===== config.mk =====
export PLATFORM = ihp-sg13g2
export DESIGN_NAME = permute_ctrl
export DESIGN_NICKNAME = d
export VERILOG_FILES = /design/src/rtl/permute_ctrl.sv
export SDC_FILE = /design/constraint.sdc
export NUM_CORES = 1
export LEC_CHECK = 0
export ABC_AREA = 0
export BUFFER_PORTS_ARGS = -buffer_cell sg13g2_buf_4
export CAP_MARGIN = 15
export CORE_AREA = 22 22 85 88
export CTS_CLUSTER_DIAMETER = 40
export DETAILED_ROUTE_END_ITERATION = 6
export DIE_AREA = 0 0 107 110
export GPL_TIMING_DRIVEN = 1
export MAX_ROUTING_LAYER = Metal4
export PLACE_DENSITY = 0.76
export RECOVER_POWER = 25
export SYNTH_ARGS = -nofsm -noshare
export SYNTH_HDL_FRONTEND = slang
export SYNTH_SLANG_ARGS = --single-unit

===== constraint.sdc =====
create_clock -name clk -period 1 [get_ports clk]
set_input_delay 0.15 -clock clk [delete_from_list [all_inputs] [get_ports clk]]
set_output_delay 0.15 -clock clk [all_outputs]
set_load 0.05 [all_outputs]

===== src/rtl/permute_ctrl.sv =====
// Sequencing controller for the permute datapath: walks one pass over NUM_SLICES
// slices (load, PERMUTE_ROUNDS swap passes, write-out, counter advance) and drives every strobe.
module permute_ctrl #(
    parameter int unsigned NUM_SLICES     = 64,
    parameter int unsigned PERMUTE_ROUNDS = 1
) (
    input  logic       clk,
    input  logic       rst,
    input  logic       start,
    output logic       busy,
    output logic       done,
    input  logic       in_valid,
    output logic       in_ready,
    input  logic       out_ready,
    output logic       read_en,
    output logic       mux_en,
    output logic       reg_en,
    output logic       reg_rst,
    output logic       permute_en,
    output logic       write_en,
    output logic       cnt_64_en,
    output logic [5:0] slice_idx
);

    localparam int unsigned IDX_W = 6;
    localparam int unsigned RND_W = 4;
    localparam logic [IDX_W-1:0] LAST_IDX = IDX_W'(NUM_SLICES - 1);
    localparam logic [RND_W-1:0] LAST_RND = RND_W'(PERMUTE_ROUNDS - 1);

    typedef enum logic [2:0] {
        S_IDLE,
        S_CLEAR,
        S_LOAD,
        S_PERM,
        S_WRITE,
        S_NEXT,
        S_DONE
    } state_t;

    typedef struct packed {
        logic busy;
        logic in_ready;
        logic mux_en;
        logic reg_en_perm;
        logic reg_rst;
        logic permute_en;
        logic write_en;
        logic cnt_en;
        logic done;
    } moore_t;

    state_t             r_state;
    state_t             w_next;
    moore_t             r_moore;
    logic [RND_W-1:0]   r_round;
    logic [IDX_W-1:0]   r_slice_idx;
    logic               w_load_fire;
    logic               w_last_slice;

    // Moore output decode; registered from the next state so outputs track the state register.
    function automatic moore_t f_decode(input state_t s);
        moore_t m;
        m = '0;
        case (s)
            S_IDLE:  m = '0;
            S_CLEAR: begin
                m.busy    = 1'b1;
                m.reg_rst = 1'b1;
            end
            S_LOAD: begin
                m.busy     = 1'b1;
                m.in_ready = 1'b1;
            end
            S_PERM: begin
                m.busy        = 1'b1;
                m.mux_en      = 1'b1;
                m.reg_en_perm = 1'b1;
                m.permute_en  = 1'b1;
            end
            S_WRITE: begin
                m.busy     = 1'b1;
                m.write_en = 1'b1;
            end
            S_NEXT: begin
                m.busy   = 1'b1;
                m.cnt_en = 1'b1;
            end
            S_DONE: begin
                m.busy = 1'b1;
                m.done = 1'b1;
            end
            default: m = '0;
        endcase
        return m;
    endfunction

    assign w_load_fire  = (r_state == S_LOAD) && in_valid;
    assign w_last_slice = (r_slice_idx == LAST_IDX);

    // Next-state logic.
    always_comb begin
        w_next = r_state;
        case (r_state)
            S_IDLE:  if (start) w_next = S_CLEAR;
            S_CLEAR: w_next = S_LOAD;
            S_LOAD:  if (in_valid) w_next = S_PERM;
            S_PERM:  if (r_round == LAST_RND) w_next = S_WRITE;
            S_WRITE: if (out_ready) w_next = S_NEXT;
            S_NEXT:  w_next = w_last_slice ? S_DONE : S_LOAD;
            S_DONE:  w_next = S_IDLE;
            default: w_next = S_IDLE;
        endcase
    end

    // State, registered outputs, round and slice counters.
    always_ff @(posedge clk) begin
        if (rst) begin
            r_state     <= S_IDLE;
            r_moore     <= '0;
            r_round     <= '0;
            r_slice_idx <= '0;
        end else begin
            r_state <= w_next;
            r_moore <= f_decode(w_next);

            if (w_load_fire) begin
                r_round <= '0;
            end else if (r_state == S_PERM) begin
                r_round <= r_round + RND_W'(1);
            end

            case (r_state)
                S_CLEAR: r_slice_idx <= '0;
                S_NEXT:  if (!w_last_slice) r_slice_idx <= r_slice_idx + IDX_W'(1);
                S_DONE:  r_slice_idx <= '0;
                default: r_slice_idx <= r_slice_idx;
            endcase
        end
    end

    // read_en / reg_en in LOAD are the only outputs qualified by an input.
    assign read_en    = r_moore.in_ready & in_valid;
    assign reg_en     = r_moore.reg_en_perm | read_en;
    assign busy       = r_moore.busy;
    assign done       = r_moore.done;
    assign in_ready   = r_moore.in_ready;
    assign mux_en     = r_moore.mux_en;
    assign reg_rst    = r_moore.reg_rst;
    assign permute_en = r_moore.permute_en;
    assign write_en   = r_moore.write_en;
    assign cnt_64_en  = r_moore.cnt_en;
    assign slice_idx  = r_slice_idx;

endmodule


Word level (Yosys, flattened, before mapping)
Index checks and enable logic that the tools add are counted.
{"block": "totals", "reg_bits": 22, "out_inout_bits": 16, "input_bits": 5, "elab_cells": 54}
{"block": "op_classes", "bitwise_logic": 2, "mux": 16, "add_sub_neg": 2, "n_reduce_logical": 8, "n_eq_ne": 14}
{"cell": "3-bit == test, second input constant", "count": 6}
{"cell": "3-bit case mux with 6 select lines", "count": 1}
{"cell": "3-bit two-way mux", "count": 5}
{"cell": "3-bit by 2-bit == test with 1-bit output, second input constant", "count": 4}
{"cell": "6-bit case mux with 2 select lines", "count": 1}
{"cell": "1-bit two-way mux", "count": 7}
{"cell": "6-bit by 1-bit adder with 6-bit output, second input constant", "count": 1}
{"cell": "3-bit by 1-bit == test with 1-bit output, second input constant", "count": 2}
{"cell": "6-bit == test, second input constant", "count": 1}
{"cell": "6-bit two-way mux", "count": 1}
{"cell": "6-bit OR reduction", "count": 1}
{"cell": "4-bit by 1-bit adder with 4-bit output, second input constant", "count": 1}
{"cell": "4-bit logical NOT", "count": 1}
{"cell": "2-bit OR reduction", "count": 2}
{"cell": "3-bit logical NOT", "count": 1}
{"cell": "2-bit two-way mux", "count": 1}
{"cell": "2-bit != test, second input constant", "count": 1}
{"cell": "2-bit AND reduction", "count": 1}
{"cell": "2-bit nonzero test", "count": 1}
{"cell": "1-bit AND", "count": 1}
{"cell": "1-bit logical AND", "count": 1}
{"cell": "1-bit OR", "count": 1}

Depth between registers and ports, before layout
Gate-level depths: netlist (run 1).
{"block": "logic_depth", "ltp_word": 6, "depth_mapped": 5, "ltp_nobuf": 4}

Least setup slack after synthesis (run 1)
No wires, ideal clock.
{"block": "synth_path", "path_kind": "reg2reg", "start": "register r_slice_idx[0] (netlist: slice_idx[0])", "end": "register r_slice_idx[4] (netlist: slice_idx[4])", "arrival_time_ps": 908, "setup_time_ps": 122, "period_less_slack_ps": 1031, "path_stages_with_launch": 5, "n_path_buf": 0, "required_ps": 878, "setup_slack_ps": -31, "cell_sequence": "dfrbpq_1 -> nand3_1 -> a21oi_2 -> and4_1 -> nor3_1"}
{"block": "synth_via", "elab_chain_len": 3, "word_cells_on_any_way": 6, "cone_classes": "1 x add/sub; 2 x eq/ne; 2 x mux; 1 x reduce/logical"}
{"item": "from (decl)", "line_no": "56", "text": "logic [IDX_W-1:0] r_slice_idx;"}
{"item": "from (signal assigned)", "line_no": "134", "text": "S_NEXT: if (!w_last_slice) r_slice_idx <= r_slice_idx + IDX_W'(1);"}
{"item": "from (signal assigned)", "line_no": "136", "text": "default: r_slice_idx <= r_slice_idx;"}
{"item": "6-bit by 1-bit adder with 6-bit output / 6-bit == test (equally long branches)", "line_no": "134, 98"}
{"item": "6-bit two-way mux / 2-bit != test (equally long branches)"}
{"item": "6-bit case mux with 2 select lines / 2-bit AND reduction (equally long branches)"}
Parallel ways exist; a longest one is shown, timed or not. The select of a mux whose other input is x is not followed.
A chain may end at the register's enable or synchronous reset.

Worst setup path after layout (run 1)
{"block": "layout_path", "start": "register r_round[0]", "end": "register r_moore (netlist bit write_en)"}
{"block": "layout_via", "elab_chain_len": 5}
{"item": "from (decl)", "line_no": "55", "text": "logic [RND_W-1:0] r_round;"}
{"item": "from (signal assigned)", "line_no": "129", "text": "r_round <= r_round + RND_W'(1);"}
{"item": "4-bit logical NOT", "line_no": "107", "text": "S_PERM: if (r_round == LAST_RND) w_next = S_WRITE;"}
{"item": "3-bit two-way mux", "line_no": "107"}
{"item": "3-bit case mux with 6 select lines", "line_no": "103", "text": "case (r_state)"}
{"item": "3-bit == test", "line_no": "64", "text": "case (s)"}
{"item": "1-bit two-way mux", "line_no": "64"}
{"item": "to (signal assigned)", "line_no": "124", "text": "r_moore <= f_decode(w_next);"}
{"item": "to (decl)", "line_no": "54", "text": "moore_t r_moore;"}
Every way passes these cells.

==> impl_results.md, run 1 <==
* Root Buffer: buf_2
* Tap cells at 0
* Input/output buffers at 20
* Peak VDD IR at 4230 uV
* Metal3 WL at 1.63 mm
* Row cnt at 17
* Horiz. Die Dim at 107 um
* Worst setup margin at 53.9 ps
* Slew @ Worst Pin at 230 ps
* Detailed-route wire length at 3.75 mm
* Io pins at 21
* Post-route ant nets at 0
* Initial antenna violation count at 0
* TritonCTS clock tree: built
* Yosys reg bits at 20
* Fraction of layout cells with a size suffix above 1 at 17.9%
* First DRT Iteration DRCs at 121
* Skew final at 8.62 ps
* Crit end category: flop
* Crit Path Class: flop to flop
* CP max stage cell: or4_1
* Layout area overhead at 28.0%
* Drt pass-1 iters at 4
* PwrDens at 666 mW/mm2
* Max-slew violation count at 0
* Die H at 110 um
* Max-slew headroom at 90.8%
* Run status: finished clean
* First-pass GRT wire length at 5.84 mm
* Clock latency on the worst-skew pair at 200 ps
* Syn avg cell area at 16.4 um2
* Top layer in use: Metal4
* Average wire per standard cell at 21.7 um
* Crit-path max FO at 5
* Number of clock sinks at 20
* Via count at 1,012
* DP HPWL at 2.93 mm
* Crit path largest cell delay at 260 ps
* Worst-path cell chain: or4_1, o21ai_1, or3_1, nor2b_1
* Initial Utilization at 47.2%
* TritonCTS Buffers at 5
* Worst Setup Start Kind: flop
* Lkg Pwr at 113 nW
* Gr usage total at 6.33%
* Prevailing post-synth register cell: dfrbpq_1
* Post-Synthesis Cells at 116
* Wire length on Metal2 at 1.89 mm
* Setup TNS Final at 0 ps
* # setup viols final at 0
* Synth unique cells at 30
* Ys Warns at 1
* Metal4 Wirelength at 230 um
* Period utilization at 94.6%
* CP Data Required Time at 1080 ps
* Vias per cell at 5.85
* Maxcap violations at 0
* DR DRC count at 0
* CP arrival at 1020 ps
* Final Wtd Congestion at 0.612
* Synthesized area at 0.00191 mm2
* Vias in the first global route at 978
* Core ar. at 0.00404 mm2
* Max-fanout violation count at 0
* Final Hold Fails at 0
* Tightest Hold Check Type: input port to flop
* Pre-CTS setup slack at 27.8 ps
* H-tree depth at 2
* Grt total ovfl at 0
* Ant. Diodes at 0
* Clk slew on worst S/H paths at 60 ps
* Clock Path Buffers at 2
* Fillers at 211
* Final Net Count at 177
* Die area at 0.0118 mm2
* Pin count of the biggest net entering global routing at 9
* Sequential-to-total area share from yosys stat at 51.4%
* Fmax at 1060 MHz
* Final min period at 946 ps
* Post-layout util at 60.4%
[per-stage QoR]
step	power [W]	std cells	instance area [um2]	hold WS, ps
finish	0.00163	173	2440	106
global route	0.00168	173	2440	88.6
CTS	0.00163	167	2410	93.9
detailed placement	0.00133	159	2340	309
global placement	0.00133	159	2340	313
floorplan	0.00127	135	2050	237
[path summary, 6_finish.rpt]
check,from,endpoint,slack [ps],cells past startpoint
max,r_round[0],write_en,50,4
min reg2reg,slice_idx[1],slice_idx[1],340,2
min,out_ready,cnt_64_en,110,2
max reg2reg,r_round[0],write_en,50,4
[Yosys cell counts (3+ instances only)]
master     n  area share, %
and2_1     4            1.9
nand2b_1   5            2.4
inv_1      7            2.0
nor3_1     7            3.3
a21oi_1    4            1.9
dfrbpq_1  20             51
nand2_1    7            2.7
nor4_1     5            2.9
nand3_1    6            2.9
nor2_1    13            4.9
nor2b_1    3            1.4
o21ai_1    7            3.3
xor2_1     4            3.0
[what timing repair did]
item / in CTS / in global routing
gates resized for setup: 0 / 9
hold buffers: 0 / 0
hold endpoints to repair: 0 / 0
setup endpoints to repair: 0 / 10
setup buffers: 0 / 6
[cell usage in the layout (no fill, tap or decap), types with 3 or more instances in the layout]
| master | count |
|---|---|
| buf_4 | 12 |
| and2_1 | 4 |
| a21oi_1 | 4 |
| o21ai_1 | 7 |
| inv_1 | 7 |
| xor2_1 | 4 |
| nor2_1 | 13 |
| dfrbpq_1 | 16 |
| tiehi | 20 |
| nand2b_1 | 3 |
| nor3_1 | 5 |
| buf_1 | 24 |
| nand2_1 | 7 |
| dfrbpq_2 | 4 |
| buf_2 | 7 |
| nand3_1 | 6 |
| nor4_1 | 4 |
[final cells by class]
class                      count  area (um2)  share of cell area [%]
sequential                    20         987                    40.4
multi-input combinational     83         858                    35.2
timing repair buffer          35         345                    14.1
tie                           20         145                    5.95
clock buffer                   8        67.1                    2.75
inverter                       7        38.1                    1.56
[per-layer routing]
layer   vias to the layer above  global-route usage [%]
Metal1                      508                       -
Metal2                      450                    12.0
Metal3                       54                    6.88
Metal4                        0                       0
Metal5                        -                       -
[logic make-up after synthesis]
logic type,after synthesis,share of synthesized area (%)
buffers and inverters,12,5.33
AO/OA/AOI/OAI,16,8.65
AND/OR/NAND/NOR,62,30.3
XOR/XNOR,4,3.04
multiplexers,1,0.952
flip-flops,20,51.4
other,1,0.381
[critical path: cells and delay by family, from the launching register on]
kind / cells / cell delay, ps
flip-flops: 1 / 220
AND/OR/NAND/NOR: 3 / 470
AO/OA/AOI/OAI: 1 / 140
[registers in the layout, summed over array words and instances, names as in the netlist]
| register | flops |
|---|---|
| write_en | 1 |
| r_state | 3 |
| in_ready | 1 |
| done | 1 |
| slice_idx | 6 |
| busy | 1 |
| reg_rst | 1 |
| mux_en | 1 |
| cnt_64_en | 1 |
| r_round | 4 |
[power breakdown]
group,switching (W),internal (W)
sequential,0.0000157,0.00111
clock,0.000174,0.000133
combinational,0.000122,0.0000717
Note: power is estimated with default switching activity, not from simulation.
==> run 2: changes to the inputs <==
--- a/config.mk
+++ b/config.mk
@@ -8,13 +8,13 @@
 export ABC_AREA = 0
 export BUFFER_PORTS_ARGS = -buffer_cell sg13g2_buf_4
 export CAP_MARGIN = 15
-export CORE_AREA = 22 22 85 88
+export CORE_MARGIN = 22
+export CORE_UTILIZATION = 40
 export CTS_CLUSTER_DIAMETER = 40
 export DETAILED_ROUTE_END_ITERATION = 6
-export DIE_AREA = 0 0 107 110
 export GPL_TIMING_DRIVEN = 1
 export MAX_ROUTING_LAYER = Metal4
-export PLACE_DENSITY = 0.76
+export PLACE_DENSITY_LB_ADDON = 0.12
 export RECOVER_POWER = 25
 export SYNTH_ARGS = -nofsm -noshare
 export SYNTH_HDL_FRONTEND = slang
==> run 2 against run 1 <==
Compared with the run above:
- sequential power about the same
- power increased by 0.22%
- via count is 6.3% lower
- final cell count up 0.58%
- die area grew 8.6%
- highest routed layer unchanged
- critical endpoint unchanged
- sequential share of layout area decreased by 0.22 points
- first-iteration DRC count down 33%
- global-route usage fell by 0.40 points
- wire length decreased by 3.1%
==> impl_results.md, run 2 (synthesis gave the netlist of run 1 again) <==
* Drt pass-1 iters at 4 (unchanged)
* Io pins at 21 (unchanged)
* PwrDens at 663 mW/mm2 (-0.52%)
* First DRT Iteration DRCs at 81 (-33%)
* Peak VDD IR at 4380 uV (+3.6%)
* Average wire per standard cell at 20.9 um (-3.6%)
* Detailed-route wire length at 3.63 mm (-3.1%)
* Core ar. at 0.00467 mm2 (+16%)
* Gr usage total at 5.94% (-0.40 points)
* Vias in the first global route at 921 (-5.8%)
* Max-slew headroom at 90.9% (about the same)
* Worst-path cell chain: or4_1, o21ai_1, or3_1, nor2b_1
* Clock Path Buffers at 2 (unchanged)
* Crit Path Class: flop to flop
* Root Buffer: buf_2
* Worst Setup Start Kind: flop
* Horiz. Die Dim at 113 um (+5.6%)
* Fraction of layout cells with a size suffix above 1 at 18.4% (+0.47 points)
* Fmax at 1040 MHz (-1.4%)
* DR DRC count at 0 (unchanged)
* Maxcap violations at 0 (unchanged)
* Overall Power at 0.00163 W (+0.22%)
* # setup viols final at 0 (unchanged)
* WP buf/inv at 0 (unchanged)
* Ant. Diodes at 0 (unchanged)
* Vias per cell at 5.45 (-6.9%)
* Slew @ Worst Pin at 229 ps (-0.590 ps)
* Tightest Hold Check Type: input port to flop
* Max-slew violation count at 0 (unchanged)
* Cts hold-fix bufs at 0 (unchanged)
* Input/output buffers at 20 (unchanged)
* Crit-path max FO at 4 (-1)
* Delay-heaviest family, CP: simple AND/OR/NAND/NOR gates
* Grt total ovfl at 0 (unchanged)
* Run status: finished clean
* Final Wtd Congestion at 0.589 (-3.7%)
* Commonest non-fill, non-tap cells in the layout: 23 x buf_1, 20 x tiehi, 15 x dfrbpq_1
* Die area at 0.0128 mm2 (+8.6%)
* Max FFs per register at 6 (unchanged)
* Die H at 113 um (+2.8%)
* Tap cells at 0 (unchanged)
* First-pass GRT wire length at 5.70 mm (-2.5%)
* Initial antenna violation count at 0 (unchanged)
* Via count at 948 (-6.3%)
* Initial Utilization at 40.8% (-6.4 points)
* Lkg Pwr at 147 nW (+30%)
* CP Data Required Time at 1080 ps (about the same)
* CP max stage cell: or4_1
* Crit end category: flop
* Layout area overhead at 28.9%
* Skew final at 9.10 ps (+0.472 ps)
* RSZ-0062 raised after global routing: true
* Final Hold Fails at 0 (unchanged)
* Number of clock sinks at 20 (unchanged)
* Final min period at 960 ps (+13.5 ps)
* Setup TNS Final at 0 ps (unchanged)
* TritonCTS Buffers at 5 (unchanged)
* Post-route ant nets at 0 (unchanged)
* Crit path largest cell delay at 280 ps (+20 ps)
* Hold slack final at 104 ps (-1.56 ps)
* TritonCTS clock tree: built
* Final Net Count at 178 (+0.56%)
* Row cnt at 18 (+1)
* H-tree depth at 2 (unchanged)
* Period utilization at 96.0% (+1.3 points)
* Max-fanout violation count at 0 (unchanged)
* Clock latency on the worst-skew pair at 200 ps (about the same)
* Most common cell after layout, fill and taps aside: buf_1
* CP arrival at 1040 ps (+20 ps)
* DP HPWL at 2.83 mm (-3.3%)
* Clk slew on worst S/H paths at 70 ps (about the same)
* Pin count of the biggest net entering global routing at 8 (-1)
[run 2: routing by layer]
layer   vias to the layer above  routed length [um]  GRT usage (%)
Metal5                        -                   0              -
Metal4                        0                 128              0
Metal3                       25                1480           6.06
Metal2                      409                2020           11.7
Metal1                      514                   -              -
[run 2: path summary, 6_finish.rpt]
path           startpoint            to  slack [ps]  cells past startpoint
min reg2reg  slice_idx[1]  slice_idx[1]         340                      2
min                   rst          done         100                      2
max            r_round[1]      write_en          40                      4
max reg2reg    r_round[1]      write_en          40                      4
[run 2: power breakdown]
group	switching, W	internal, W	total (W)
Clock	0.000179	0.000133	0.000313
Combinational	0.000123	0.0000726	0.000195
Sequential	0.0000117	0.00111	0.00112
[run 2: final cells by class]
class                   instances  area, um2
fillers                       281       2210
flip-flops and latches         20        989
multi-input cells              83        853
repair buffers                 36        367
tie cells                      20        145
clock buffers                   8       67.1
inverters                       7       38.1
[run 2: worst reg2reg max path: stages (launching register included)]
cell and delay [ps]:
dfrbpq_1 210, or4_1 280, o21ai_1 140, or3_1 110, nor2b_1 90
[run 2: through the flow]
step / setup WS [ps] / utilization (%) / cell area (um2) / std cells
final: 40.4 / 52.6 / 2460 / 174
after global placement: 44.1 / 50.7 / 2370 / 162
after detailed placement: 61.3 / 50.7 / 2370 / 162
after global routing: -22.1 / 52.6 / 2460 / 174
after CTS: 35.5 / 52.1 / 2430 / 170
after floorplan: 13.3 / - / 2050 / 135
[run 2: repair_timing]
| item | CTS | global route |
|---|---|---|
| resized for setup | 0 | 6 |
| setup buffers | 0 | 4 |
| endpoints found under the setup margin | 0 | 12 |
==> run 3: changes to the inputs <==
--- a/config.mk
+++ b/config.mk
@@ -16,6 +16,7 @@
 export MAX_ROUTING_LAYER = Metal4
 export PLACE_DENSITY_LB_ADDON = 0.12
 export RECOVER_POWER = 25
+export REMOVE_ABC_BUFFERS = 1
 export SYNTH_ARGS = -nofsm -noshare
 export SYNTH_HDL_FRONTEND = slang
 export SYNTH_SLANG_ARGS = --single-unit
==> run 3 against run 2 <==
Compared with the run above:
- fmax increased by 2.3%
- hold slack improved by 9.6 ps
- clock power shrank 18%
- final cell count decreased by 2.3%
- sequential power barely moved
- clock-buffer cell count fell by 3
- highest routed layer unchanged
- die area stayed put
- non-clock buffer count fell by 1
==> impl_results.md, run 3 (synthesis gave the netlist of run 1 again) <==
* Clk network pwr share at 16.4% (-2.8 points)
* Period utilization at 93.8% (-2.1 points)
* CP Data Required Time at 1060 ps (-20 ps)
* RR Endpoint: busy
* Input/output buffers at 20 (unchanged)
* Pin count of the biggest net entering global routing at 9 (+1)
* Die area at 0.0128 mm2 (unchanged)
* Number of clock sinks at 20 (unchanged)
* Multi-input logic area at 836 um2 (-1.9%)
* Pre-CTS setup slack at 45.1 ps (-16.2 ps)
* Drt pass-1 iters at 4 (unchanged)
* Worst setup margin at 61.7 ps (+21.3 ps)
* Tap cells at 0 (unchanged)
* Worst Setup Start Kind: flop
* Max-fanout violation count at 0 (unchanged)
* CP arrival at 1000 ps (-40 ps)
* Io pins at 21 (unchanged)
* Most common cell after layout, fill and taps aside: buf_1
* Fmax at 1070 MHz (+2.3%)
* RSZ-0062 raised after global routing: false
* Root Buffer: buf_2
* WP buf/inv at 1 (+1)
* Max-slew violation count at 0 (unchanged)
* First-pass GRT wire length at 5.41 mm (-4.9%)
* Layout area overhead at 25.6%
* DR DRC count at 0 (unchanged)
* Initial antenna violation count at 0 (unchanged)
* Crit end category: flop
* Vias in the first global route at 891 (-3.3%)
* Worst-path cell chain: or4_1, buf_4, nor4_2, nor3_2, o21ai_1
* Crit path largest cell delay at 230 ps (-50 ps)
* Max FFs per register at 6 (unchanged)
* Gr usage total at 5.53% (-0.40 points)
* Initial Utilization at 40.8% (unchanged)
* Crit Reg-Reg Startpoint: r_round[2]
* CP max stage cell: or4_1
* Peak VDD IR at 4430 uV (+1.2%)
* Tightest Hold Check Type: input port to flop
* R2R setup slack at 60 ps (+20 ps)
* TritonCTS Buffers at 5 (unchanged)
* Hold path depth at 2 (unchanged)
* Post-layout util at 51.3% (-1.4 points)
* Lkg Pwr at 151 nW (+2.8%)
* # setup viols final at 0 (unchanged)
* Core ar. at 0.00467 mm2 (unchanged)
* Maxcap violations at 0 (unchanged)
* Die H at 113 um (unchanged)
* First DRT Iteration DRCs at 74 (-8.6%)
* Clock latency on the worst-skew pair at 190 ps (about the same)
* Post-route ant nets at 0 (unchanged)
* Fraction of layout cells with a size suffix above 1 at 13.5% (-4.9 points)
* Clock Path Buffers at 2 (unchanged)
* Row cnt at 18 (unchanged)
* PwrDens at 655 mW/mm2 (-1.3%)
* Logic pwr share at 12.1% (about the same)
* Crit Path Class: flop to flop
* Fillers at 279 (-0.71%)
* Final Wtd Congestion at 0.589 (about the same)
* Average wire per standard cell at 20.1 um (-3.8%)
* Vias per cell at 5.54 (+1.6%)
* R2R depth at 5 (+1)
* Share of power burned in registers at 71.5% (+2.7 points)
* H-tree depth at 2 (unchanged)
* Metal3 WL at 1.44 mm (-3.0%)
* Skew final at 3.64 ps (-5.46 ps)
* Commonest non-fill, non-tap cells in the layout: 22 x buf_1, 20 x tiehi, 19 x dfrbpq_1
* Run status: finished clean
* Slew @ Worst Pin at 228 ps (-1.08 ps)
* Seq. cell area at 982 um2 (-0.73%)
* Detailed-route wire length at 3.42 mm (-6.0%)
* DP HPWL at 2.79 mm (-1.7%)
* Min-Delay Endpoint: cnt_64_en
* Delay-heaviest family, CP: simple AND/OR/NAND/NOR gates
* Via count at 941 (-0.74%)
* Metal4 Wirelength at 53 um (-59%)
* Crit-path max FO at 3 (-1)
* Horiz. Die Dim at 113 um (unchanged)
* Overall Power at 0.00157 W (-3.8%)
* TritonCTS clock tree: built
* Max-slew headroom at 90.9% (about the same)
* Hold Path Origin: out_ready
* Worst path depth at 5 (+1)
* Clk slew on worst S/H paths at 50 ps (-20 ps)
* Sw Share at 18.4% (-0.81 points)
* Final min period at 938 ps (-21.3 ps)
* Wire length on Metal2 at 1.92 mm (-4.8%)
* Final Hold Fails at 0 (unchanged)
* Final Net Count at 177 (-0.56%)
* Ant. Diodes at 0 (unchanged)
* Grt total ovfl at 0 (unchanged)
* NetSw at 0.000289 W (-7.9%)
* Pint at 0.00128 W (-2.9%)
==> run 3: cell count changes in the layout (fill, tap and decap cells not counted), sizes merged <==
cell  previous run  this run
buf             44        40
==> run 3: stage by stage <==
stage          cell area, um2  hold slack [ps]  setup TNS [ps]  cells
3_5_place_dp             2370              312               0    164
4_1_cts                  2420              105               0    169
2_1_floorplan            1980              206           -36.0    130
5_1_grt                  2400             87.6               0    170
6_report                 2400              114               0    170
3_3_place_gp             2370              311               0    164
==> run 3: layer usage <==
metal   track usage (%)  vias up  part of all wire [%]
Metal4                0        0                   1.6
Metal3             5.92       19                    42
Metal2             10.5      413                    56
Metal1                -      509                     -
Metal5                -        -                     0
==> run 3: worst reg2reg max path, delay by kind of cell (launching register included) <==
family | cells | stage delay, ps
compound gates | 1 | 50
simple gates | 3 | 460
flops | 1 | 210
buf+inv | 1 | 90
==> run 3: worst max-delay path by stage <==
stage,slack [ps],endpoint,start
global route,2,slice_idx[4],slice_idx[2]
CTS,20,write_en,r_round[1]
floorplan,-30,slice_idx[4],slice_idx[0]
detailed placement,50,write_en,r_round[1]
finish,60,busy,r_round[2]
global placement,50,busy,r_round[1]
==> run 3: repair_timing <==
item / 4_1_cts / 5_1_grt
setup buffers: 0 / 1
hold buffers: 0 / 0
setup endpoints to repair: 0 / 5
gates resized for setup: 0 / 3
==> run 3: cell type report <==
| class | instances | area share, % |
|---|---|---|
| Clock buffer | 5 | 1.89 |
| Tie cell | 20 | 6.06 |
| Sequential cell | 20 | 41.0 |
| Inverter | 7 | 1.59 |
| Multi-Input combinational cell | 83 | 34.9 |
| Timing Repair Buffer | 35 | 14.5 |
==> run 3: power groups by stage <==
stage	sequential [W]	combinational [W]	clock (W)
finish	0.00112	0.000190	0.000257
global route	0.00112	0.000206	0.000308
CTS	0.00112	0.000195	0.000271
detailed placement	0.00114	0.000194	0
global placement	0.00114	0.000194	0
floorplan	0.00118	0.0000828	0
